The PDK used here is ASAP7 with modified .lib files: the timing, capacitance and power values were changed, while the .lef, .gds and wire RC files are unchanged. All results below are for the modified .lib, and differ from what the original PDK gives.

===== config.mk =====
export PLATFORM = asap7
export DESIGN_NAME = fxp_div_q16_flat
export DESIGN_NICKNAME = d
export VERILOG_FILES = /design/src/rtl/fxp_div_q16_pkg.sv /design/src/rtl/fxp_div_q16_if.sv /design/src/rtl/fxp_div_q16.sv /design/src/flat_wrapper.sv
export SDC_FILE = /design/constraint.sdc
export NUM_CORES = 1
export LEC_CHECK = 0
export ABC_CLOCK_PERIOD_IN_PS = 1050
export BUFFER_PORTS_ARGS = -buffer_cell BUFx2_ASAP7_75t_R
export CELL_PAD_IN_SITES_DETAIL_PLACEMENT = 1
export CELL_PAD_IN_SITES_GLOBAL_PLACEMENT = 1
export CORE_MARGIN = 1.5
export CORE_UTILIZATION = 51
export CORNER = TC
export CTS_BUF_LIST = BUFx8_ASAP7_75t_R
export CTS_CLUSTER_SIZE = 14
export DETAILED_ROUTE_END_ITERATION = 16
export PLACE_DENSITY = 0.84
export SYNTH_ARGS = -nofsm -noshare
export SYNTH_HDL_FRONTEND = slang
export SYNTH_SLANG_ARGS = --single-unit
export TC_NLDM_LIB_FILES = /design/modified/asap7sc7p5t_AO_RVT_TT_nldm_211120.lib /design/modified/asap7sc7p5t_INVBUF_RVT_TT_nldm_220122.lib /design/modified/asap7sc7p5t_OA_RVT_TT_nldm_211120.lib /design/modified/asap7sc7p5t_SIMPLE_RVT_TT_nldm_211120.lib /design/modified/asap7sc7p5t_SEQ_RVT_TT_nldm_220123.lib

===== constraint.sdc =====
# times in ps, capacitances in fF
create_clock -name clk -period 1050 [get_ports clk]
set_clock_uncertainty 5 [all_clocks]
set_input_delay 105 -clock clk [delete_from_list [all_inputs] [get_ports clk]]
set_output_delay 105 -clock clk [all_outputs]
set_load 5 [all_outputs]

===== src/rtl/fxp_div_q16_pkg.sv =====
// fxp_div_q16_pkg: shared Q16.16 fixed-point constants and divider state type
package fxp_div_q16_pkg;
    localparam int FXP_WIDTH = 32;
    localparam int FXP_FRAC  = 16;
    localparam logic [31:0] FXP_MAX = 32'sh7FFFFFFF;
    localparam logic [31:0] FXP_MIN = 32'sh80000000;
    localparam int DIV_ITERS = FXP_WIDTH + FXP_FRAC;
    typedef enum logic [1:0] {IDLE, CALC, DONE} div_state_t;
endpackage


===== src/rtl/fxp_div_q16_if.sv =====
// fxp_div_q16_if: operand/result valid-ready bus of the Q16.16 divider
interface fxp_div_q16_if
    import fxp_div_q16_pkg::*;
#(
    parameter int WIDTH = FXP_WIDTH
);
    logic             in_valid;
    logic             in_ready;
    logic [WIDTH-1:0] in_a;
    logic [WIDTH-1:0] in_b;
    logic             out_valid;
    logic             out_ready;
    logic [WIDTH-1:0] out_q;
    logic             out_ovf;
    logic             out_dz;
    modport master (
        output in_valid, in_a, in_b, out_ready,
        input  in_ready, out_valid, out_q, out_ovf, out_dz
    );
    modport slave (
        input  in_valid, in_a, in_b, out_ready,
        output in_ready, out_valid, out_q, out_ovf, out_dz
    );
endinterface


===== src/rtl/fxp_div_q16.sv =====
// fxp_div_q16: sequential signed Q16.16 restoring divider; FXP_DIV_ROUND_EN adds a guard bit for round-half-away
module fxp_div_q16
    import fxp_div_q16_pkg::*;
#(
    parameter int WIDTH = FXP_WIDTH,
    parameter int FRAC  = FXP_FRAC
)(
    input logic           clk,
    input logic           rst_n,
    fxp_div_q16_if.slave  bus
);
`ifdef FXP_DIV_ROUND_EN
    localparam int RND = 1;
`else
    localparam int RND = 0;
`endif
    localparam int N  = WIDTH + FRAC + RND;
    localparam int CW = $clog2(N);

    div_state_t       state, state_nx;
    logic [CW-1:0]    cnt;
    logic             sign;
    logic [WIDTH-1:0] bm, rem, rem_nx, am_in, bm_in, q_fin, q_r;
    logic [N-1:0]     dvd, quo_nx, mq, lim;
    logic [N-2:0]     quo;
    logic [WIDTH:0]   rem_sh;
    logic             ge, last, ovf, ovf_r, dz_r, b_zero;

    assign bus.in_ready  = state == IDLE;
    assign bus.out_valid = state == DONE;
    assign bus.out_q     = q_r;
    assign bus.out_ovf   = ovf_r;
    assign bus.out_dz    = dz_r;

    assign am_in  = bus.in_a[WIDTH-1] ? -bus.in_a : bus.in_a;
    assign bm_in  = bus.in_b[WIDTH-1] ? -bus.in_b : bus.in_b;
    assign b_zero = bus.in_b == '0;
    assign last   = cnt == CW'(N - 1);

    // One restoring step plus the final sign/saturation stage, used on the last iteration
    always_comb begin
        rem_sh = {rem, dvd[N-1]};
        ge     = rem_sh >= {1'b0, bm};
        rem_nx = ge ? WIDTH'(rem_sh - {1'b0, bm}) : rem_sh[WIDTH-1:0];
        quo_nx = {quo, ge};
`ifdef FXP_DIV_ROUND_EN
        mq     = (quo_nx >> 1) + N'(quo_nx[0]);
`else
        mq     = quo_nx;
`endif
        lim    = N'(FXP_MAX) + N'(sign);
        ovf    = mq > lim;
        q_fin  = ovf ? (sign ? FXP_MIN : FXP_MAX) : (sign ? -mq[WIDTH-1:0] : mq[WIDTH-1:0]);
    end

    // State register
    always_ff @(posedge clk or negedge rst_n) begin
        if (!rst_n) state <= IDLE;
        else        state <= state_nx;
    end

    // Next-state decode; divide by zero skips CALC entirely
    always_comb begin
        state_nx = state;
        unique case (state)
            IDLE:    if (bus.in_valid) state_nx = b_zero ? DONE : CALC;
            CALC:    if (last) state_nx = DONE;
            DONE:    if (bus.out_ready) state_nx = IDLE;
            default: state_nx = IDLE;
        endcase
    end

    // Operand capture, iteration datapath and result registers
    always_ff @(posedge clk or negedge rst_n) begin
        if (!rst_n) begin
            cnt   <= '0;
            sign  <= 1'b0;
            bm    <= '0;
            rem   <= '0;
            dvd   <= '0;
            quo   <= '0;
            q_r   <= '0;
            ovf_r <= 1'b0;
            dz_r  <= 1'b0;
        end else if (state == IDLE && bus.in_valid) begin
            sign  <= bus.in_a[WIDTH-1] ^ bus.in_b[WIDTH-1];
            bm    <= bm_in;
            dvd   <= N'(am_in) << (FRAC + RND);
            rem   <= '0;
            quo   <= '0;
            cnt   <= '0;
            ovf_r <= 1'b0;
            dz_r  <= b_zero;
            if (b_zero) q_r <= bus.in_a[WIDTH-1] ? FXP_MIN : FXP_MAX;
        end else if (state == CALC) begin
            rem <= rem_nx;
            dvd <= dvd << 1;
            quo <= quo_nx[N-2:0];
            cnt <= cnt + 1'b1;
            if (last) begin
                q_r   <= q_fin;
                ovf_r <= ovf;
            end
        end
    end
endmodule


===== src/flat_wrapper.sv =====
// flat-port wrapper written by rule: the top's interface ports become plain ports
module fxp_div_q16_flat import fxp_div_q16_pkg::*;
#(
    parameter int WIDTH = FXP_WIDTH,
    parameter int FRAC  = FXP_FRAC
)
  (clk, rst_n, bus_in_valid, bus_in_a, bus_in_b, bus_out_ready, bus_in_ready, bus_out_valid, bus_out_q, bus_out_ovf, bus_out_dz);
  fxp_div_q16_if #(.WIDTH(WIDTH)) bus_i ();
  input logic clk;
  input logic rst_n;
  input wire logic [$bits(bus_i.in_valid)-1:0] bus_in_valid;
  input wire logic [$bits(bus_i.in_a)-1:0] bus_in_a;
  input wire logic [$bits(bus_i.in_b)-1:0] bus_in_b;
  input wire logic [$bits(bus_i.out_ready)-1:0] bus_out_ready;
  output wire logic [$bits(bus_i.in_ready)-1:0] bus_in_ready;
  output wire logic [$bits(bus_i.out_valid)-1:0] bus_out_valid;
  output wire logic [$bits(bus_i.out_q)-1:0] bus_out_q;
  output wire logic [$bits(bus_i.out_ovf)-1:0] bus_out_ovf;
  output wire logic [$bits(bus_i.out_dz)-1:0] bus_out_dz;
  assign bus_i.in_valid = bus_in_valid;
  assign bus_i.in_a = bus_in_a;
  assign bus_i.in_b = bus_in_b;
  assign bus_i.out_ready = bus_out_ready;
  assign bus_in_ready = bus_i.in_ready;
  assign bus_out_valid = bus_i.out_valid;
  assign bus_out_q = bus_i.out_q;
  assign bus_out_ovf = bus_i.out_ovf;
  assign bus_out_dz = bus_i.out_dz;
  fxp_div_q16 #(.WIDTH(WIDTH), .FRAC(FRAC)) u_core (.clk(clk), .rst_n(rst_n), .bus(bus_i));
endmodule

===== asap7_excerpts/config.mk =====
# Some lines of asap7/config.mk
# A value set with ?= is a default, which the design's own settings replace.
export DONT_USE_CELLS          = *x1p*_ASAP7* *xp*_ASAP7*
export DONT_USE_CELLS          += SDF* ICG*
export IO_PLACER_H             ?= M4
export IO_PLACER_V             ?= M5
export PLACE_DENSITY ?= 0.60
export MIN_ROUTING_LAYER       ?= M2
export MIN_CLK_ROUTING_LAYER   ?= M4
export MAX_ROUTING_LAYER       ?= M7

===== asap7_excerpts/tech.lef =====
# Some lines of asap7/lef/asap7_tech_1x_201209.lef
LAYER M1
  TYPE ROUTING ;
  DIRECTION VERTICAL ;
  PITCH 0.036 ;
  WIDTH 0.018 ;
END M1
LAYER M2
  TYPE ROUTING ;
  DIRECTION HORIZONTAL ;
  WIDTH 0.018 ;
  PITCH 0.045 0.036 ;
END M2
LAYER M3
  TYPE ROUTING ;
  DIRECTION VERTICAL ;
  PITCH 0.036 ;
  WIDTH 0.018 ;
END M3
LAYER M4
  TYPE ROUTING ;
  DIRECTION HORIZONTAL ;
  PITCH 0.048 ;
  WIDTH 0.024 ;
END M4
LAYER M5
  TYPE ROUTING ;
  DIRECTION VERTICAL ;
  PITCH 0.048 ;
  WIDTH 0.024 ;
END M5
LAYER M6
  TYPE ROUTING ;
  DIRECTION HORIZONTAL ;
  PITCH 0.064 ;
  WIDTH 0.032 ;
END M6
LAYER M7
  TYPE ROUTING ;
  DIRECTION VERTICAL ;
  PITCH 0.064 ;
  WIDTH 0.032 ;
  TYPE ROUTING ;
  DIRECTION VERTICAL ;
END M7
# Some lines of asap7/lef/asap7sc7p5t_28_R_1x_220121a.lef
SITE asap7sc7p5t
  CLASS CORE ;
  SIZE 0.054 BY 0.270 ;
END asap7sc7p5t

===== asap7_excerpts/setRC.tcl =====
# Some lines of asap7/setRC.tcl
# kohm/um and fF/um, for estimates until the routed wires are extracted.
set_layer_rc -layer M2 -resistance 4.62311E-02 -capacitance 1.84542E-01
set_layer_rc -layer M3 -resistance 3.63251E-02 -capacitance 1.53955E-01
set_layer_rc -layer M4 -resistance 2.03083E-02 -capacitance 1.89434E-01
set_layer_rc -layer M5 -resistance 1.93005E-02 -capacitance 1.71593E-01
set_layer_rc -layer M6 -resistance 1.18619E-02 -capacitance 1.76146E-01
set_layer_rc -layer M7 -resistance 1.25311E-02 -capacitance 1.47030E-01
set_wire_rc -signal -resistance 3.23151E-02 -capacitance 1.73323E-01
set_wire_rc -clock -resistance 5.13971E-02 -capacitance 1.44549E-01

===== asap7_excerpts/modified/cells.lib =====
/* modified .lib: these are not the original PDK's values */
/* Excerpt of the modified library that the flow read. It holds, for a selection of cell families,
   the type with the most total area after synthesis (run 1). It also covers part of the worst setup
   path after layout (run 1). Delay tables are given for some arcs of that path, cut to the rows and
   columns near its slews and loads. Where several tables fit an arc's edges, the slowest sets its
   delay; tables that set no delay on this path are left out. The other tables are samples, cut to
   their first index points. All files have the units and conditions of the first. Other cells,
   attributes and tables are omitted. */
/* /design/modified/asap7sc7p5t_AO_RVT_TT_nldm_211120.lib (modified) */
library (asap7sc7p5t_AO_RVT_TT_nldm_211120) {
  delay_model : table_lookup;
  capacitive_load_unit (1,ff);
  leakage_power_unit : "1pW";
  time_unit : "1ps";
  voltage_unit : "1V";
  nom_voltage : 0.7;
  lu_table_template (delay_template_7x7_x1) {
    variable_1 : input_net_transition;
    variable_2 : total_output_net_capacitance;
  }
  cell (AO21x1_ASAP7_75t_R) {
    area : 0.08748;
    leakage_power () {
      value : 201.413;
    }
    pin (Y) {
      direction : output;
      function : "(A1 * A2) + (B)";
    }
    pin (A1) {
      direction : input;
      capacitance : 0.45038;
    }
    pin (A2) {
      direction : input;
      capacitance : 0.461716;
    }
    pin (B) {
      direction : input;
      capacitance : 0.462297;
    }
  }
  cell (AO221x1_ASAP7_75t_R) {
    area : 0.1458;
    pin (Y) {
      direction : output;
      function : "(A1 * A2) + (B1 * B2) + (C)";
      timing () {
        related_pin : "C";
        timing_sense : positive_unate;
        timing_type : combinational;
        when : "(A1 * !A2 * !B1 * !B2)";
        cell_rise (delay_template_7x7_x1) {
          index_1 ("20, 40, 80, 160");
          index_2 ("0.72, 1.44");
          values ( \
            "39.3889, 44.9414", \
            "49.0444, 54.6972", \
            "62.2929, 68.1727", \
            "80.1357, 86.4114" \
          );
        }
      }
    }
    pin (A1) {
      direction : input;
      capacitance : 0.382247;
    }
    pin (A2) {
      direction : input;
      capacitance : 0.354461;
    }
    pin (B1) {
      direction : input;
      capacitance : 0.419447;
    }
    pin (B2) {
      direction : input;
      capacitance : 0.392813;
    }
    pin (C) {
      direction : input;
      capacitance : 0.390143;
    }
  }
}
/* /design/modified/asap7sc7p5t_INVBUF_RVT_TT_nldm_220122.lib (modified) */
library (asap7sc7p5t_INVBUF_RVT_TT_nldm_211120) {
  lu_table_template (delay_template_7x7_x1) {
    variable_1 : input_net_transition;
    variable_2 : total_output_net_capacitance;
  }
  power_lut_template (power_template_7x7_x1) {
    variable_1 : input_transition_time;
    variable_2 : total_output_net_capacitance;
  }
  cell (BUFx2_ASAP7_75t_R) {
    area : 0.0729;
    leakage_power () {
      value : 160.983;
    }
    pin (Y) {
      direction : output;
      function : "A";
      timing () {
        related_pin : "A";
        timing_sense : positive_unate;
        timing_type : combinational;
        cell_fall (delay_template_7x7_x1) {
          index_1 ("5, 10, 20");
          index_2 ("2.88, 5.76, 11.52");
          values ( \
            "33.5676, 41.7776, 56.8756", \
            "36.2305, 44.4414, 59.5402", \
            "41.8378, 49.9442, 65.2021" \
          );
        }
      }
      internal_power () {
        related_pin : "A";
        rise_power (power_template_7x7_x1) {
          index_1 ("5, 10");
          index_2 ("1.44, 2.88");
          values ( \
            "0.191172, 0.200314", \
            "0.187163, 0.195546" \
          );
        }
      }
    }
    pin (A) {
      direction : input;
      capacitance : 0.432766;
    }
  }
  cell (INVx1_ASAP7_75t_R) {
    area : 0.04374;
    leakage_power () {
      value : 105.899;
    }
    pin (Y) {
      direction : output;
      function : "!A";
      timing () {
        related_pin : "A";
        timing_sense : negative_unate;
        timing_type : combinational;
        cell_rise (delay_template_7x7_x1) {
          index_1 ("5, 10, 20");
          index_2 ("0.72, 1.44, 2.88");
          values ( \
            "9.9463, 14.1714, 22.4287", \
            "12.5271, 16.7269, 24.9306", \
            "16.6942, 21.9868, 30.477" \
          );
        }
      }
    }
    pin (A) {
      direction : input;
      capacitance : 0.632327;
    }
  }
}
/* /design/modified/asap7sc7p5t_OA_RVT_TT_nldm_211120.lib (modified) */
library (asap7sc7p5t_OA_RVT_TT_nldm_211120) {
  lu_table_template (delay_template_7x7_x1) {
    variable_1 : input_net_transition;
    variable_2 : total_output_net_capacitance;
  }
  cell (OA21x2_ASAP7_75t_R) {
    area : 0.10206;
    leakage_power () {
      value : 405.434;
    }
    pin (Y) {
      direction : output;
      function : "(A1 * B) + (A2 * B)";
      timing () {
        related_pin : "A1";
        timing_sense : positive_unate;
        timing_type : combinational;
        cell_rise (delay_template_7x7_x1) {
          index_1 ("5, 10, 20");
          index_2 ("1.44, 2.88");
          values ( \
            "20.8246, 24.4656", \
            "22.3261, 25.9646", \
            "25.5943, 29.1776" \
          );
        }
      }
    }
    pin (A1) {
      direction : input;
      capacitance : 0.538043;
    }
    pin (A2) {
      direction : input;
      capacitance : 0.567344;
    }
    pin (B) {
      direction : input;
      capacitance : 0.555474;
    }
  }
}
/* /design/modified/asap7sc7p5t_SIMPLE_RVT_TT_nldm_211120.lib (modified) */
library (asap7sc7p5t_SIMPLE_RVT_TT_nldm_211120) {
  lu_table_template (delay_template_7x7_x1) {
    variable_1 : input_net_transition;
    variable_2 : total_output_net_capacitance;
  }
  power_lut_template (power_template_7x7_x1) {
    variable_1 : input_transition_time;
    variable_2 : total_output_net_capacitance;
  }
  cell (AND2x2_ASAP7_75t_R) {
    area : 0.08748;
    pin (Y) {
      direction : output;
      function : "(A * B)";
      timing () {
        related_pin : "A";
        timing_sense : positive_unate;
        timing_type : combinational;
        cell_rise (delay_template_7x7_x1) {
          index_1 ("20, 40, 80, 160, 320");
          index_2 ("1.44, 2.88, 5.76, 11.52");
          values ( \
            "28.2745, 32.6678, 40.347, 54.6753", \
            "32.9505, 37.4173, 45.2117, 59.5839", \
            "39.6684, 44.3265, 52.1829, 66.6402", \
            "48.5795, 53.4449, 61.4526, 76.0117", \
            "59.2056, 64.5637, 73.0236, 87.7725" \
          );
        }
      }
    }
    pin (A) {
      direction : input;
      capacitance : 0.420494;
    }
    pin (B) {
      direction : input;
      capacitance : 0.4579;
    }
  }
  cell (AND3x1_ASAP7_75t_R) {
    area : 0.08748;
    leakage_power () {
      value : 185.398;
    }
    pin (Y) {
      direction : output;
      function : "(A * B * C)";
    }
    pin (A) {
      direction : input;
      capacitance : 0.513087;
    }
    pin (B) {
      direction : input;
      capacitance : 0.481123;
    }
    pin (C) {
      direction : input;
      capacitance : 0.480492;
    }
  }
  cell (MAJx2_ASAP7_75t_R) {
    area : 0.13122;
    leakage_power () {
      value : 318.558;
    }
    pin (Y) {
      direction : output;
      function : "(A * B) + (A * C) + (B * C)";
      timing () {
        related_pin : "A";
        timing_sense : positive_unate;
        timing_type : combinational;
        cell_rise (delay_template_7x7_x1) {
          index_1 ("5, 10, 20");
          index_2 ("1.44, 2.88");
          values ( \
            "25.9497, 30.5544", \
            "27.7162, 32.3117", \
            "31.5896, 36.1672" \
          );
        }
      }
    }
    pin (A) {
      direction : input;
      capacitance : 0.484071;
    }
    pin (B) {
      direction : input;
      capacitance : 0.913445;
    }
    pin (C) {
      direction : input;
      capacitance : 0.776798;
    }
  }
  cell (NAND2x1_ASAP7_75t_R) {
    area : 0.08748;
    leakage_power () {
      value : 116.781;
    }
    pin (Y) {
      direction : output;
      function : "(!A) + (!B)";
      timing () {
        related_pin : "B";
        timing_sense : negative_unate;
        timing_type : combinational;
        cell_rise (delay_template_7x7_x1) {
          index_1 ("20, 40, 80, 160");
          index_2 ("5.76, 11.52");
          values ( \
            "34.8334, 58.2285", \
            "42.6525, 65.8938", \
            "57.0001, 80.9767", \
            "78.6618, 110.414" \
          );
        }
      }
    }
    pin (A) {
      direction : input;
      capacitance : 0.792146;
    }
    pin (B) {
      direction : input;
      capacitance : 0.792265;
    }
  }
  cell (NOR2x1_ASAP7_75t_R) {
    area : 0.08748;
    leakage_power () {
      value : 86.9866;
    }
    pin (Y) {
      direction : output;
      function : "(!A * !B)";
      timing () {
        related_pin : "A";
        timing_sense : negative_unate;
        timing_type : combinational;
        cell_rise (delay_template_7x7_x1) {
          index_1 ("5, 10, 20");
          index_2 ("0.72, 1.44, 2.88");
          values ( \
            "13.3894, 17.437, 25.4109", \
            "15.5586, 19.6382, 27.6535", \
            "19.0027, 23.5422, 31.6005" \
          );
        }
      }
    }
    pin (A) {
      direction : input;
      capacitance : 1.07146;
    }
    pin (B) {
      direction : input;
      capacitance : 1.08838;
    }
  }
  cell (OR3x1_ASAP7_75t_R) {
    area : 0.08748;
    leakage_power () {
      value : 196.585;
    }
    pin (Y) {
      direction : output;
      function : "(A) + (B) + (C)";
      timing () {
        related_pin : "A";
        timing_sense : positive_unate;
        timing_type : combinational;
        cell_fall (delay_template_7x7_x1) {
          index_1 ("20, 40, 80, 160");
          index_2 ("2.88, 5.76");
          values ( \
            "52.8615, 66.7788", \
            "60.4448, 74.3245", \
            "71.8177, 86.2163", \
            "88.2702, 102.393" \
          );
        }
      }
    }
    pin (A) {
      direction : input;
      capacitance : 0.556018;
    }
    pin (B) {
      direction : input;
      capacitance : 0.519878;
    }
    pin (C) {
      direction : input;
      capacitance : 0.520147;
    }
  }
  cell (OR5x1_ASAP7_75t_R) {
    area : 0.11664;
    pin (Y) {
      direction : output;
      function : "(A) + (B) + (C) + (D) + (E)";
      timing () {
        related_pin : "B";
        timing_sense : positive_unate;
        timing_type : combinational;
        cell_fall (delay_template_7x7_x1) {
          index_1 ("20, 40");
          index_2 ("2.88, 5.76, 11.52");
          values ( \
            "74.6049, 90.6317, 118.351", \
            "80.4364, 96.456, 124.205" \
          );
        }
      }
      timing () {
        related_pin : "D";
        timing_sense : positive_unate;
        timing_type : combinational;
        cell_fall (delay_template_7x7_x1) {
          index_1 ("40, 80");
          index_2 ("1.44, 2.88, 5.76");
          values ( \
            "75.5124, 85.31, 101.32", \
            "83.0401, 93.0649, 109.254" \
          );
        }
      }
    }
    pin (A) {
      direction : input;
      capacitance : 0.485661;
    }
    pin (B) {
      direction : input;
      capacitance : 0.441487;
    }
    pin (C) {
      direction : input;
      capacitance : 0.439926;
    }
    pin (D) {
      direction : input;
      capacitance : 0.440518;
    }
    pin (E) {
      direction : input;
      capacitance : 0.475587;
    }
  }
  cell (TIEHIx1_ASAP7_75t_R) {
    area : 0.04374;
    leakage_power () {
      value : 1.9115;
    }
    pin (H) {
      direction : output;
      function : "1";
    }
  }
  cell (XNOR2x2_ASAP7_75t_R) {
    area : 0.16038;
    leakage_power () {
      value : 333.517;
    }
    pin (Y) {
      direction : output;
      function : "(A * B) + (!A * !B)";
      timing () {
        related_pin : "A";
        timing_sense : positive_unate;
        timing_type : combinational;
        when : "B";
        cell_rise (delay_template_7x7_x1) {
          index_1 ("5, 10");
          index_2 ("1.44, 2.88, 5.76");
          values ( \
            "34.8568, 40.7394, 50.8416", \
            "36.6946, 42.5765, 52.6807" \
          );
        }
      }
      internal_power () {
        related_pin : "B";
        when : "!A";
        rise_power (power_template_7x7_x1) {
          index_1 ("5, 10");
          index_2 ("1.44, 2.88, 5.76");
          values ( \
            "0.670877, 0.681615, 0.692166", \
            "0.665453, 0.675746, 0.685911" \
          );
        }
      }
    }
    pin (A) {
      direction : input;
      capacitance : 0.778124;
    }
    pin (B) {
      direction : input;
      capacitance : 0.752278;
    }
  }
}
/* /design/modified/asap7sc7p5t_SEQ_RVT_TT_nldm_220123.lib (modified) */
library (asap7sc7p5t_SEQ_RVT_TT_nldm_220123) {
  lu_table_template (delay_template_7x7) {
    variable_1 : input_net_transition;
    variable_2 : total_output_net_capacitance;
  }
  power_lut_template (passive_power_template_7x1) {
    variable_1 : input_transition_time;
  }
  cell (DFFASRHQNx1_ASAP7_75t_R) {
    area : 0.37908;
    leakage_power () {
      value : 415.519;
    }
    pin (QN) {
      direction : output;
      function : "IQN";
      timing () {
        related_pin : "CLK";
        timing_sense : non_unate;
        timing_type : rising_edge;
        cell_rise (delay_template_7x7) {
          index_1 ("5, 10");
          index_2 ("0.72, 1.44, 2.88");
          values ( \
            "68.7232, 75.6733, 87.1021", \
            "71.0343, 77.9821, 89.4187" \
          );
        }
      }
    }
    pin (CLK) {
      direction : input;
      capacitance : 0.356432;
      internal_power () {
        when : "(!D * !RESETN * !SETN * !QN)";
        rise_power (passive_power_template_7x1) {
          index_1 ("5, 10");
          values ( \
            "0.259004, 0.256185" \
          );
        }
      }
    }
    pin (D) {
      direction : input;
      capacitance : 0.432493;
    }
    pin (RESETN) {
      direction : input;
      capacitance : 0.569638;
    }
    pin (SETN) {
      direction : input;
      capacitance : 0.831176;
    }
    ff (IQN,IQNN) {
      clear : "!SETN";
      clocked_on : "CLK";
      next_state : "!D";
      preset : "!RESETN";
    }
  }
}

The following results are with the modified .lib, not the original.
# --- Yosys cells after proc, flatten, opt, wreduce, memory -nomap -nowiden ---
# Index checks and enable logic that the tools add are counted.
classes:
  addsub: 6
  multipliers: 0
  n_div: 0
  order_cmp: 2
  n_eq_ne: 7
  shift: 0
  mux: 27
  bitwise: 1
  reduce_logical: 8
op_table:
  columns: ["operator", "count"]
  rows:
  - ["32-bit two-way mux", 13]
  - ["48-bit two-way mux", 2]
  - ["32-bit negation", 3]
  - ["47-bit two-way mux", 2]
  - ["48-bit > comparator", 1]
  - ["33-bit by 32-bit >= comparator with 1-bit output", 1]
  - ["31-bit by 1-bit adder with 32-bit output (first input constant)", 1]
  - ["32-bit logical NOT", 1]
  - ["32-bit subtractor", 1]
  - ["6-bit two-way mux", 2]
  - ["2-bit two-way mux", 4]
  - ["6-bit by 1-bit adder with 6-bit output (second input constant)", 1]
  - ["6-bit == test (second input constant)", 1]
  - ["2-bit case mux with 3 select lines", 1]
  - ["3-bit AND reduction", 2]
  - ["2-bit by 1-bit != test with 1-bit output (second input constant)", 2]
  - ["2-bit != test (second input constant)", 2]
  - ["2-bit nonzero test", 2]
  - ["1-bit two-way mux", 3]
  - ["2-bit by 1-bit == test with 1-bit output (second input constant)", 1]
  - ["2-bit == test (second input constant)", 1]
  - ["2-bit logical NOT", 1]
  - ["2-bit AND reduction", 1]
  - ["1-bit logical AND", 1]
  - ["1-bit XOR", 1]
word_totals:
  ff_bits: 202
  latchBits: 0
  mem_bits_rw: 0
  mem_bits_ro: 0
  inputBits: 68
  output_inout_bits: 36
  wordCells: 61
  n_memories: 0

# --- Longest topological paths before layout ---
# Gate-level depths: netlist (run 1).
depth:
  depth_word: 7
  ltp_mapped: 16
  mapped_depth_nobuf: 15

# --- Worst setup path before layout (run 1) ---
# No wires, ideal clock.
synth_path:
  kind: "input-to-reg"
  start: "input bus_in_b[4]"
  end: "register u_core.q_r[18] (netlist: u_core.bus.out_q[18])"
  setup_ps: 26.3
  arrival_ps: 818.7
  required_ps: 1018.7
  slack_ps: 200.0
  path_stages: 14
  n_path_buf: 3
  path_cell_list: "OR5x1 -> OR4x1 -> OR3x1 -> OR5x1 -> OR4x1 -> OR3x1 -> OR4x1 -> NAND2x1 -> BUFx6f -> NAND2x2 -> NOR2x2 -> BUFx6f -> AO221x1 -> BUFx2"
synth_via:
  elab_chain_len: 3
synth_rtl:
  columns: ["element", "line", "text"]
  rows:
  - ["from (decl)", "flat_wrapper.sv:13", "input wire logic [$bits(bus_i.in_b)-1:0] bus_in_b;"]
  - ["32-bit logical NOT", "fxp_div_q16.sv:37", "assign b_zero = bus.in_b == '0;"]
  - ["2-bit by 1-bit != test with 1-bit output (no source line)", null, null]
  - ["3-bit AND reduction (no source line)", null, null]
  - ["to (signal assigned)", "fxp_div_q16.sv:94", "if (b_zero) q_r <= bus.in_a[WIDTH-1] ? FXP_MIN : FXP_MAX;"]
  - ["to (signal assigned)", "fxp_div_q16.sv:101", "q_r <= q_fin;"]
  - ["to (decl)", "fxp_div_q16.sv:23", "logic [WIDTH-1:0] bm, rem, rem_nx, am_in, bm_in, q_fin, q_r;"]
# No other way between the ends.
# A chain may end at the register's enable or synchronous reset.

# --- Worst setup path in the final report (run 1) ---
layout_path:
  start: "input bus_in_b[0]"
  end: "register u_core.q_r[29] (netlist: u_core.bus.out_q[29])"
# The elaborated chain is that of the path after synthesis.

# --- Use of the excerpt's cells after synthesis (run 1) ---
synth_cells_by_type:
  columns: ["cell", "count", "area_um2"]
  rows:
  - ["DFFASRHQNx1", 186, 70.509]
  - ["XNOR2x2", 116, 18.604]
  - ["BUFx2", 158, 11.518]
  - ["OA21x2", 89, 9.083]
  - ["NAND2x1", 99, 8.661]
  - ["AO21x1", 95, 8.311]
  - ["OR3x1", 90, 7.873]
  - ["INVx1", 130, 5.686]
  - ["AND3x1", 63, 5.511]
  - ["AND2x2", 59, 5.161]
  - ["AO221x1", 25, 3.645]
  - ["MAJx2", 20, 2.624]
  - ["NOR2x1", 20, 1.750]
  - ["OR5x1", 9, 1.050]
  - ["TIEHIx1", 1, 0.044]
  - ["types not in the excerpt (23)", 348, 42.734]
  - ["total", 1508, 202.764]

# --- Slew, load and delay along the final worst setup path (run 1) ---
# Extracted parasitics: loads include the wires, and delays are computed at the effective capacitance, not at the whole load.
layout_path_start:
  kind: "input-to-reg"
  port_arrival_ps: 105.0
layout_path_arcs:
  columns: ["cell", "pins", "edge_in_out", "input_wire_delay_ps", "input_transition_ps", "fanout", "load_cap_fF", "cell_delay_ps", "t_out_ps"]
  rows:
  - ["BUFx2", "A to Y", "fall to fall", 0.0, 0.1, 6, 3.78, 33.3, 138.4]
  - ["OR5x1", "B to Y", "fall to fall", 0.4, 27.9, 5, 3.35, 79.4, 218.2]
  - ["OR4x1", "D to Y", "fall to fall", 0.3, 48.1, 6, 4.31, 81.0, 299.5]
  - ["OR3x1", "A to Y", "fall to fall", 0.5, 54.3, 4, 3.46, 66.7, 366.7]
  - ["OR5x1", "D to Y", "fall to fall", 1.3, 43.7, 4, 3.40, 88.6, 456.6]
  - ["OR4x1", "D to Y", "fall to fall", 0.8, 49.0, 3, 2.13, 69.2, 526.6]
  - ["OR3x1", "C to Y", "fall to fall", 0.2, 33.3, 4, 3.84, 62.3, 589.0]
  - ["OR4x1", "D to Y", "fall to fall", 1.3, 46.5, 5, 4.17, 79.9, 670.3]
  - ["NAND2x1", "B to Y", "fall to rise", 0.7, 53.2, 11, 11.45, 69.7, 740.6]
  - ["AND2x2", "A to Y", "rise to rise", 1.4, 117.4, 9, 5.58, 55.6, 797.6]
  - ["AND2x2", "A to Y", "rise to rise", 1.1, 39.0, 19, 10.92, 55.3, 854.0]
  - ["AO221x1", "C to Y", "rise to rise", 5.2, 70.9, 1, 0.54, 57.8, 917.0]
layout_capture:
  arrival_ps: 917.1
  required_ps: 1119.1
  slack_ps: 202.0

The following results are with the modified .lib, not the original.
==> results of run 1 <==
-- through the flow --
step | setup WS [ps] | instances | total power, uW | cell area (um2) | util
final | 202 | 1828 | 1830 | 217 | 0.552
after floorplan | 200 | 1693 | 1630 | 211 | -
after CTS | 210 | 1828 | 1830 | 217 | 0.552
after detailed placement | 94.9 | 1797 | 1680 | 212 | 0.541
after global placement | 109 | 1797 | 1670 | 212 | 0.541
after global routing | 183 | 1828 | 1890 | 217 | 0.552
-- routing by layer --
metal	track usage	routed length, um	up-vias
M5	0.0223	109	0
M6	0	0	0
M7	0	0	-
M2	0.242	1640	8293
M4	0.0199	460	98
M3	0.209	2300	864
M1	-	-	5344
-- logic make-up after synthesis --
logic type	count (synthesis)	share of synthesized area
flops	186	0.348
fa+ha+maj	21	0.0139
compound gates	407	0.226
buf+inv	290	0.0863
xor+xnor	157	0.124
other cells	1	0.000216
simple gates	446	0.202
-- worst max-delay path by stage --
stage | start | endpoint | slack (ps) | depth (start not counted)
2_1_floorplan | bus_in_b[4] | u_core.bus.out_q[18] | 200 | 14
3_3_place_gp | bus_in_b[0] | u_core.bus.out_q[29] | 109 | 12
3_5_place_dp | bus_in_b[0] | u_core.bus.out_q[29] | 95 | 12
4_1_cts | bus_in_b[0] | u_core.bus.out_q[29] | 210 | 12
5_1_grt | u_core.bm[1] | u_core.bus.out_q[9] | 183 | 13
6_report | bus_in_b[0] | u_core.bus.out_q[29] | 202 | 12
-- final cells by class --
| cell class | instances | area (um2) | area share |
|---|---|---|---|
| Inverter | 130 | 5.70 | 0.0263 |
| Clock buffer | 22 | 3.85 | 0.0178 |
| Sequential cell | 186 | 70.5 | 0.325 |
| Timing Repair Buffer | 119 | 9.14 | 0.0422 |
| Clock inverter | 8 | 0.510 | 0.00235 |
| Tie cell | 186 | 8.14 | 0.0375 |
| Tap cell | 146 | 4.26 | 0.0196 |
| Multi-Input combinational cell | 1031 | 115 | 0.529 |
-- power by group through the flow --
stage                     combinational [uW]  sequential [uW]  clock [uW]
after floorplan                         1230              401           0
after global placement                  1230              441           0
after detailed placement                1240              443           0
after CTS                               1250              437         143
after global routing                    1300              445         150
final                                   1250              437         142
-- registers in the layout (all words and copies together) (netlist names) --
register / flops
u_core.state: 2
u_core.dvd: 32
u_core.bus.out_ovf: 1
u_core.quo: 47
u_core.bus.out_q: 32
u_core.cnt: 6
u_core.bus.out_dz: 1
u_core.rem: 32
u_core.sign: 1
u_core.bm: 32
-- cell usage after synthesis, types with 9 or more instances --
cell / instances
AND2x2: 59
AND4x1: 29
AO221x1: 25
AOI21x1: 17
AND3x1: 63
XNOR2x2: 116
OA211x2: 43
DFFASRHQNx1: 186
OR3x1: 90
OA21x2: 89
INVx1: 130
OR5x1: 9
OAI21x1: 64
AO21x1: 95
XOR2x2: 41
OR4x1: 31
NAND2x1: 99
AO32x1: 41
BUFx2: 158
MAJx2: 20
NOR2x1: 20
OR2x2: 31
-- worst register-to-register path: cells and delay by family (launching register included) --
family / cells / stage delay [ps]
xor+xnor: 1 / 60
buf+inv: 1 / 88
compound gates: 7 / 455
fa+ha+maj: 1 / 34
flops: 1 / 113
simple gates: 2 / 67
==> flow_summary.yaml, run 1 <==
floorplanning:
  start_util: 0.516
  die_h_um: 22.9
  die_w_um: 22.9
  row_count: 73
  die_area_um2: 526
  core-area_um2: 393
  pin_count: 104
finish:
  fillers: 2796
  layout.nets: 1740
  antenna_cells: 0
  drive_above_1_share: 0.334
  final_cell_mix: "DFFASRHQNx1, TIEHIx1, INVx1"
  syn_to_final_growth_pct: 6.93
cts:
  tritoncts: "done"
  cts_setup_buffers: 0
  h-tree-depth: 4
  clk_latency_ps: 105
  cts.path.max_buffers: 2
  cts.clk_slew.worst_paths_ps: 26
  cts_root_buf: "BUFx8"
  hold_buffers: 1
  clock_sinks: 186
  postCtsResizedCells: 0
  cts_made_buffers: 17
timing:
  fin_crit_ps: 848
  fmax_ghz: 1.18
  setup_viol: 0
  fin_setup_tns_ps: 0
  tightest_slew_ps: 263
  holdWs_ps: 22.3
  slew_viol_final: 0
  max-slew-margin-rel: 0.177
  hold_viol: 0
  rsz0062_at_grt: "no"
  post-route-period-util: 0.808
logic_synthesis:
  ys_seq_elements: 186
  synth_area_leaders: "DFFASRHQNx1, XNOR2x2, BUFx2"
  synth_flop_cell: "DFFASRHQNx1"
  avgSynthCellArea_um2: 0.134
  ys_types: 38
  yosysTopAreaCell: "DFFASRHQNx1"
  synth_top_area_frac: 0.348
  ys_warn_count: 1
  synthCells: 1508
  ys_seq_area_frac: 0.348
  syn_area_um2: 203
  async_flop_share: 1.00
critical_path:
  reg2reg_to: "u_core.bus.out_q[9]"
  path_cells: "BUFx2 > OR5x1 > OR4x1 > OR3x1 > OR5x1 > OR4x1 > OR3x1 > OR4x1 > NAND2x1 > AND2x2 > AND2x2 > AO221x1"
  cp_data_arrival_time_ps: 917
  cp.required_ps: 1119
  path_max_fanout: 19
  worst_setup_path_end_kind: "flop"
  path_class: "input pin to flop"
  rr_worst_depth: 12
  r2r-start: "u_core.bm[6]"
  timing.critical_path.buf_inv: 1
  path_common_cell: "OR4x1"
  cp_slowest_stage_delay_ps: 89
  reg2reg_setup_slack_ps: 204
  cp_slowest_cell: "OR5x1"
  crit_family: "simple AND/OR/NAND/NOR gates"
  worstSetupStartpointType: "input pin"
placement:
  gp_congestion: 0.577
  dp_hpwl_um: 3160
  portBuffers: 103
routing:
  drtIter0Drc: 426
  ant_nets: 0
  vias: 14600
  dr.pass1.iters: 4
  drt-vias-per-instance: 7.99
  routed_wl_um: 4510
  drcViolationCount: 0
  drt-wirelength-per-cell_um: 2.47
run:
  maxCapViolCount: 0
power:
  swShare: 0.344
  cellLeakagePower_uw: 0.247
  irDropWorstVdd_mv: 2.43
  seqPwrFrac: 0.239
  clkPwrFrac: 0.078
  switchingPower_uw: 629
  intPower_uw: 1200
  p_comb_frac: 0.683
  power_density_mw_per_mm2: 8430
grt:
  grt_usage: 0.101
  grt_max_degree: 98
  grt_pass1_vias: 13500
  grt_pass1_wl_um: 7080
  grt_remaining_overflow: 0
min_path:
  holdCritPathClass: "input pin to async pin"
outcome:
  outcome: "complete, no violations"
Power figures use the tool's default switching activity.
==> run 2, diff against run 1 <==
- ABC_AREA: not set -> 1
- ABC_CLOCK_PERIOD_IN_PS: 1050 -> 693
- CORE_UTILIZATION: 51 -> 45
- PLACE_DENSITY: 0.84 -> 0.79
- clock period: 1050 -> 693 ps (I/O delays scaled with it)
The following results are with the modified .lib, not the original.
==> run 2 against run 1 <==
Against the previous run: critical path depth is 7 higher; non-clock buffer count is 12 higher; routed wire length is 8.1% higher; sequential cell count stayed put; synthesized area is 13% higher; synthesized cell count is 25% higher; largest cell class unchanged; utilization is 6.3 points lower; global-route usage is 0.90 points lower; combinational power is 51% higher; power is 45% higher; highest routed layer unchanged.
==> flow_summary.yaml, run 2 <==
logic_synthesis:
  avgSynthCellArea_um2: 0.121
  ys_warn_count: 1
  synthCells: 1880
  yosysTopAreaCell: "DFFASRHQNx1"
  ys_seq_area_frac: 0.309
  syn_area_um2: 228
  synthMostInstantiatedCell: "INVx1"
  ys_seq_elements: 186
  synth_common_cells: "INVx1, NAND2x1, OAI21x1"
  async_flop_share: 1.00
  synth_top_area_frac: 0.309
  ys_types: 45
  synth_flop_cell: "DFFASRHQNx1"
  synth_area_leaders: "DFFASRHQNx1, NAND2x1, OAI21x1"
finish:
  largest_register: "u_core.quo"
  antenna_cells: 0
  stdcell_area_um2: 243
  fin_cells: 2250
  fillers: 3498
  drive_above_1_share: 0.207
  syn_to_final_growth_pct: 6.64
  final_common_cell: "INVx1"
  layout.nets: 2142
  final_cell_mix: "INVx1, NAND2x1, OAI21x1"
  largest_reg_flops: 47
timing:
  slew_viol_final: 0
  max-slew-margin-rel: 0.173
  tightest_slew_ps: 265
  fin_ws_ps: 72.0
  fmax_ghz: 1.61
  fin_setup_tns_ps: 0
  setup_viol: 0
  post-route-period-util: 0.896
  rsz0062_at_grt: "no"
  fin_crit_ps: 621
  hold_viol: 0
  holdWs_ps: 8.18
floorplanning:
  pin_count: 104
  die_h_um: 25.5
  start_util: 0.459
  die_area_um2: 651
  die_w_um: 25.5
  core-area_um2: 497
  row_count: 82
critical_path:
  path_max_fanout: 10
  worst_setup_path_end_kind: "flop"
  cp_data_arrival_time_ps: 695
  path_class: "flop to flop"
  cp.required_ps: 767
  worstSetupStartpointType: "flop"
placement:
  postPlaceCellArea_um2: 239
  gp_congestion: 0.579
  portBuffers: 103
  dp_hpwl_um: 3730
  dp_slack_ps: 65.5
  place_inst: 2210
routing:
  drt-vias-per-instance: 7.12
  drtIter0Drc: 281
  dr.pass1.iters: 4
  drcViolationCount: 0
  vias: 16000
  ant_nets: 0
  drt-wirelength-per-cell_um: 2.17
  routed_wl_um: 4880
power:
  irDropWorstVdd_mv: 3.96
  seqPwrFrac: 0.214
  switchingPower_uw: 1210
  p_comb_frac: 0.711
  power_density_mw_per_mm2: 10900
  swShare: 0.454
  intPower_uw: 1450
  cellLeakagePower_uw: 0.263
  clkPwrFrac: 0.075
cts:
  cts.path.max_buffers: 2
  clk_latency_ps: 109
  h-tree-depth: 4
  postCtsResizedCells: 0
  cts_setup_buffers: 0
  cts.clk_slew.worst_paths_ps: 26
  clock_sinks: 186
  cts_root_buf: "BUFx8"
  cts_made_buffers: 17
  tritoncts: "done"
grt:
  grt_pass1_wl_um: 7800
  grt_pass1_vias: 15100
  grt_max_degree: 62
  grt_remaining_overflow: 0
  grt_usage: 0.0924
outcome:
  outcome: "complete, no violations"
min_path:
  holdCritPathClass: "input pin to flop"
run:
  maxCapViolCount: 0
run 2: changes by cell type after synthesis, sizes merged, moves of 31 or more:
cell / previous run / this run
XOR2: 41 / 73
AND3: 63 / 24
AND2: 59 / 28
OA211: 43 / 3
NAND3: 4 / 39
NOR2: 21 / 98
NAND2: 100 / 360
OR3: 90 / 31
OA21: 89 / 35
OAI21: 64 / 198
INV: 130 / 362
XNOR2: 116 / 21
run 2: final timing paths:
kind                           startpoint              endpoint  slack [ps]  depth (start not counted)
min in group asynchronous           rst_n         u_core.bm[22]          10                          3
setup reg to reg            u_core.bm[17]  u_core.bus.out_q[14]          72                         19
setup / recovery            u_core.bm[17]  u_core.bus.out_q[14]          72                         19
max in group asynchronous           rst_n  u_core.bus.out_q[16]         508                          4
hold reg to reg            u_core.dvd[26]        u_core.dvd[26]          65                          1
hold / removal               bus_in_b[29]         u_core.bm[29]           8                          4
run 2: through the flow:
stage / util / total power [uW]
after floorplan: - / 2300
after global placement: 0.480 / 2440
after detailed placement: 0.480 / 2470
after CTS: 0.489 / 2670
after global routing: 0.489 / 2780
final: 0.489 / 2660
run 2: cell type report:
type,count,area [um2],share of cell area
Multi-Input combinational cell,1189,129,0.529
Sequential cell,186,70.5,0.290
Inverter,362,16.9,0.0695
Timing Repair Buffer,131,10.3,0.0424
Tie cell,186,8.14,0.0334
Tap cell,164,4.78,0.0197
Clock buffer,18,3.15,0.0129
Clock inverter,14,0.860,0.00354
run 2: kinds of logic (layout without fill, tap and decap cells):
family	after synthesis	count (layout)	share of synthesized area
adders and majority gates	5	5	0.00320
and+or+nand+nor	627	627	0.271
AOI/OAI and AO/OA	463	463	0.224
other	1	186	0.000192
DFF	186	186	0.309
xor gates and xnor gates	94	94	0.0663
buffers and inverters	504	525	0.127
run 2: power by group through the flow:
stage | Combinational [uW] | Sequential, uW | Clock, uW
finish | 1890 | 569 | 200
global route | 1980 | 578 | 215
CTS | 1900 | 570 | 204
detailed placement | 1890 | 578 | 0
global placement | 1870 | 575 | 0
floorplan | 1760 | 547 | 0
run 2: what timing repair did:
item	CTS	global route
setup endpoints to repair	0	0
hold endpoints to repair	80	1
hold buffers	7	1
run 2: routing by layer:
metal  wire length (um)  GRT usage
M2                 2000      0.225
M3                 2390      0.183
M7                    0          0
M4                  415     0.0239
M5                   72     0.0185
M6                    0          0
run 2: worst max-delay path: stages, from the launching register on:
cell and delay [ps]:
DFFASRHQNx1 107, INVx1 44, NAND2x2 24, NAND2x2 18
NAND2x2 19, NOR2x1 26, NAND3x1 25, INVx2 14
NAND3x1 17, NAND2x1 15, INVx3 23, NAND2x2 18
NAND2x2 18, NAND2x2 17, NAND3x1 22, NAND2x2 15
OAI21x1 42, INVx2 58, AND2x2 49, OAI22x1 12
==> run 3, diff against run 2 <==
- CTS_BUF_LIST: BUFx8_ASAP7_75t_R -> BUFx16f_ASAP7_75t_R
The following results are with the modified .lib, not the original.
==> run 3 against run 2 <==
Against the previous run: critical path depth stayed put; fmax is 0.54% lower; cell area up 0.76%; sequential power barely moved; largest cell class unchanged.
==> flow_summary.yaml, run 3 (synthesis results as in run 2) <==
timing:
  hold_viol: 0
  post-route-period-util: 0.901
  slew_viol_final: 0
  tightest_slew_ps: 267
  setup_viol: 0
  fin_setup_tns_ps: 0
  fmax_ghz: 1.60
  fin_crit_ps: 624
  max-slew-margin-rel: 0.165
  rsz0062_at_grt: "no"
critical_path:
  timing.critical_path.buf_inv: 4
  path_common_cell: "NAND2x2"
  crit_family: "simple AND/OR/NAND/NOR gates"
  path_class: "flop to flop"
  cp_data_arrival_time_ps: 682
  cp_slowest_stage_delay_ps: 103
  path_max_fanout: 10
  worstSetupStartpointType: "flop"
  cp.required_ps: 750
  worst_setup_path_end_kind: "flop"
  cp_slowest_cell: "DFFASRHQNx1"
  path_cells: "INVx1 > NAND2x2 > NAND2x2 > NAND2x2 > NOR2x1 > NAND3x1 > INVx2 > NAND3x1 > NAND2x1 > INVx3 > NAND2x2 > NAND2x2 > NAND2x2 > NAND3x1 > NAND2x2 > OAI21x1 > INVx2 > AND2x2 > OAI22x1"
floorplanning:
  die_area_um2: 651
  row_count: 82
  die_h_um: 25.5
  start_util: 0.459
  core-area_um2: 497
  die_w_um: 25.5
  pin_count: 104
grt:
  grt_pass1_vias: 15100
  grt_remaining_overflow: 0
  grt_max_degree: 79
  grt_usage: 0.0922
  grt_pass1_wl_um: 7790
placement:
  dp_hpwl_um: 3730
  gp_congestion: 0.579
  portBuffers: 103
  place_inst: 2210
routing:
  drtIter0Drc: 293
  drcViolationCount: 0
  ant_nets: 0
  drt-vias-per-instance: 7.14
  dr.pass1.iters: 4
  vias: 16000
  routed_wl_um: 4860
  drt-wirelength-per-cell_um: 2.17
outcome:
  outcome: "complete, no violations"
power:
  irDropWorstVdd_mv: 3.74
  swShare: 0.442
  seqPwrFrac: 0.207
  intPower_uw: 1540
  cellLeakagePower_uw: 0.267
  clkPwrFrac: 0.109
  power_density_mw_per_mm2: 11300
  p_comb_frac: 0.684
  switchingPower_uw: 1220
cts:
  tritoncts: "done"
  cts_made_buffers: 17
  clock_sinks: 186
  cts.path.max_buffers: 2
  h-tree-depth: 4
  clk_latency_ps: 97
  cts_root_buf: "BUFx16f"
  cts.clk_slew.worst_paths_ps: 19
finish:
  largest_reg_flops: 47
  final_common_cell: "INVx1"
  antenna_cells: 0
  syn_to_final_growth_pct: 7.45
  layout.nets: 2135
  fillers: 3484
  multi_input_area_um2: 129
  drive_above_1_share: 0.203
  fin_cells: 2243
  largest_register: "u_core.quo"
  regArea_um2: 70.5
  final_cell_mix: "INVx1, NAND2x1, OAI21x1"
min_path:
  holdCritPathClass: "input pin to async pin"
run:
  maxCapViolCount: 0
[run 3: final timing paths]
kind | from | to | slack, ps | cells after the start
worst max-delay path | u_core.bm[17] | u_core.bus.out_q[14] | 69 | 19
worst min-delay path | rst_n | u_core.dvd[39] | 3 | 2
worst max register to register | u_core.bm[17] | u_core.bus.out_q[14] | 69 | 19
worst min register to register | u_core.dvd[20] | u_core.dvd[20] | 66 | 1
max in group asynchronous | rst_n | u_core.bus.out_q[18] | 487 | 3
min in group clk | bus_in_a[15] | u_core.dvd[31] | 19 | 3
[run 3: per-layer routing]
layer  vias up  track usage  routed length (um)
M1        6125            -                   -
M2        9094        0.226                2000
M3         737        0.183                2380
M4          48       0.0222                 408
M5           0       0.0183                  71
M6           0            0                   0
M7           -            0                   0
[run 3: layout make-up]
| class | count | area share |
|---|---|---|
| multi-input combinational | 1189 | 0.525 |
| clock buffer | 17 | 0.0222 |
| tap | 164 | 0.0195 |
| timing repair buffer | 124 | 0.0400 |
| sequential | 186 | 0.288 |
| tie | 186 | 0.0332 |
| inverter | 362 | 0.0690 |
| clock inverter | 15 | 0.00369 |
[run 3: power groups by stage]
stage / clock network (uW) / registers (uW) / logic (uW)
after global placement: 0 / 575 / 1870
after detailed placement: 0 / 578 / 1890
final: 301 / 571 / 1890
after global routing: 317 / 580 / 1980
after CTS: 306 / 571 / 1890
after floorplan: 0 / 547 / 1760
[run 3: repair_timing]
action	4_1_cts	5_1_grt
hold buffers	1	0
gates resized for setup	0	0
setup buffers	0	0
endpoints found under the hold margin	76	0
[run 3: per-stage QoR]
step	power, uW	area, um2	utilization	hold WS, ps	setup WS (ps)
6_report	2760	245	0.493	2.74	68.6
5_1_grt	2880	245	0.493	5.57	39.5
4_1_cts	2770	245	0.493	5.39	69.3
3_5_place_dp	2470	239	0.480	66.3	65.5
3_3_place_gp	2440	239	0.480	65.5	73.9
2_1_floorplan	2300	236	-	35.9	140
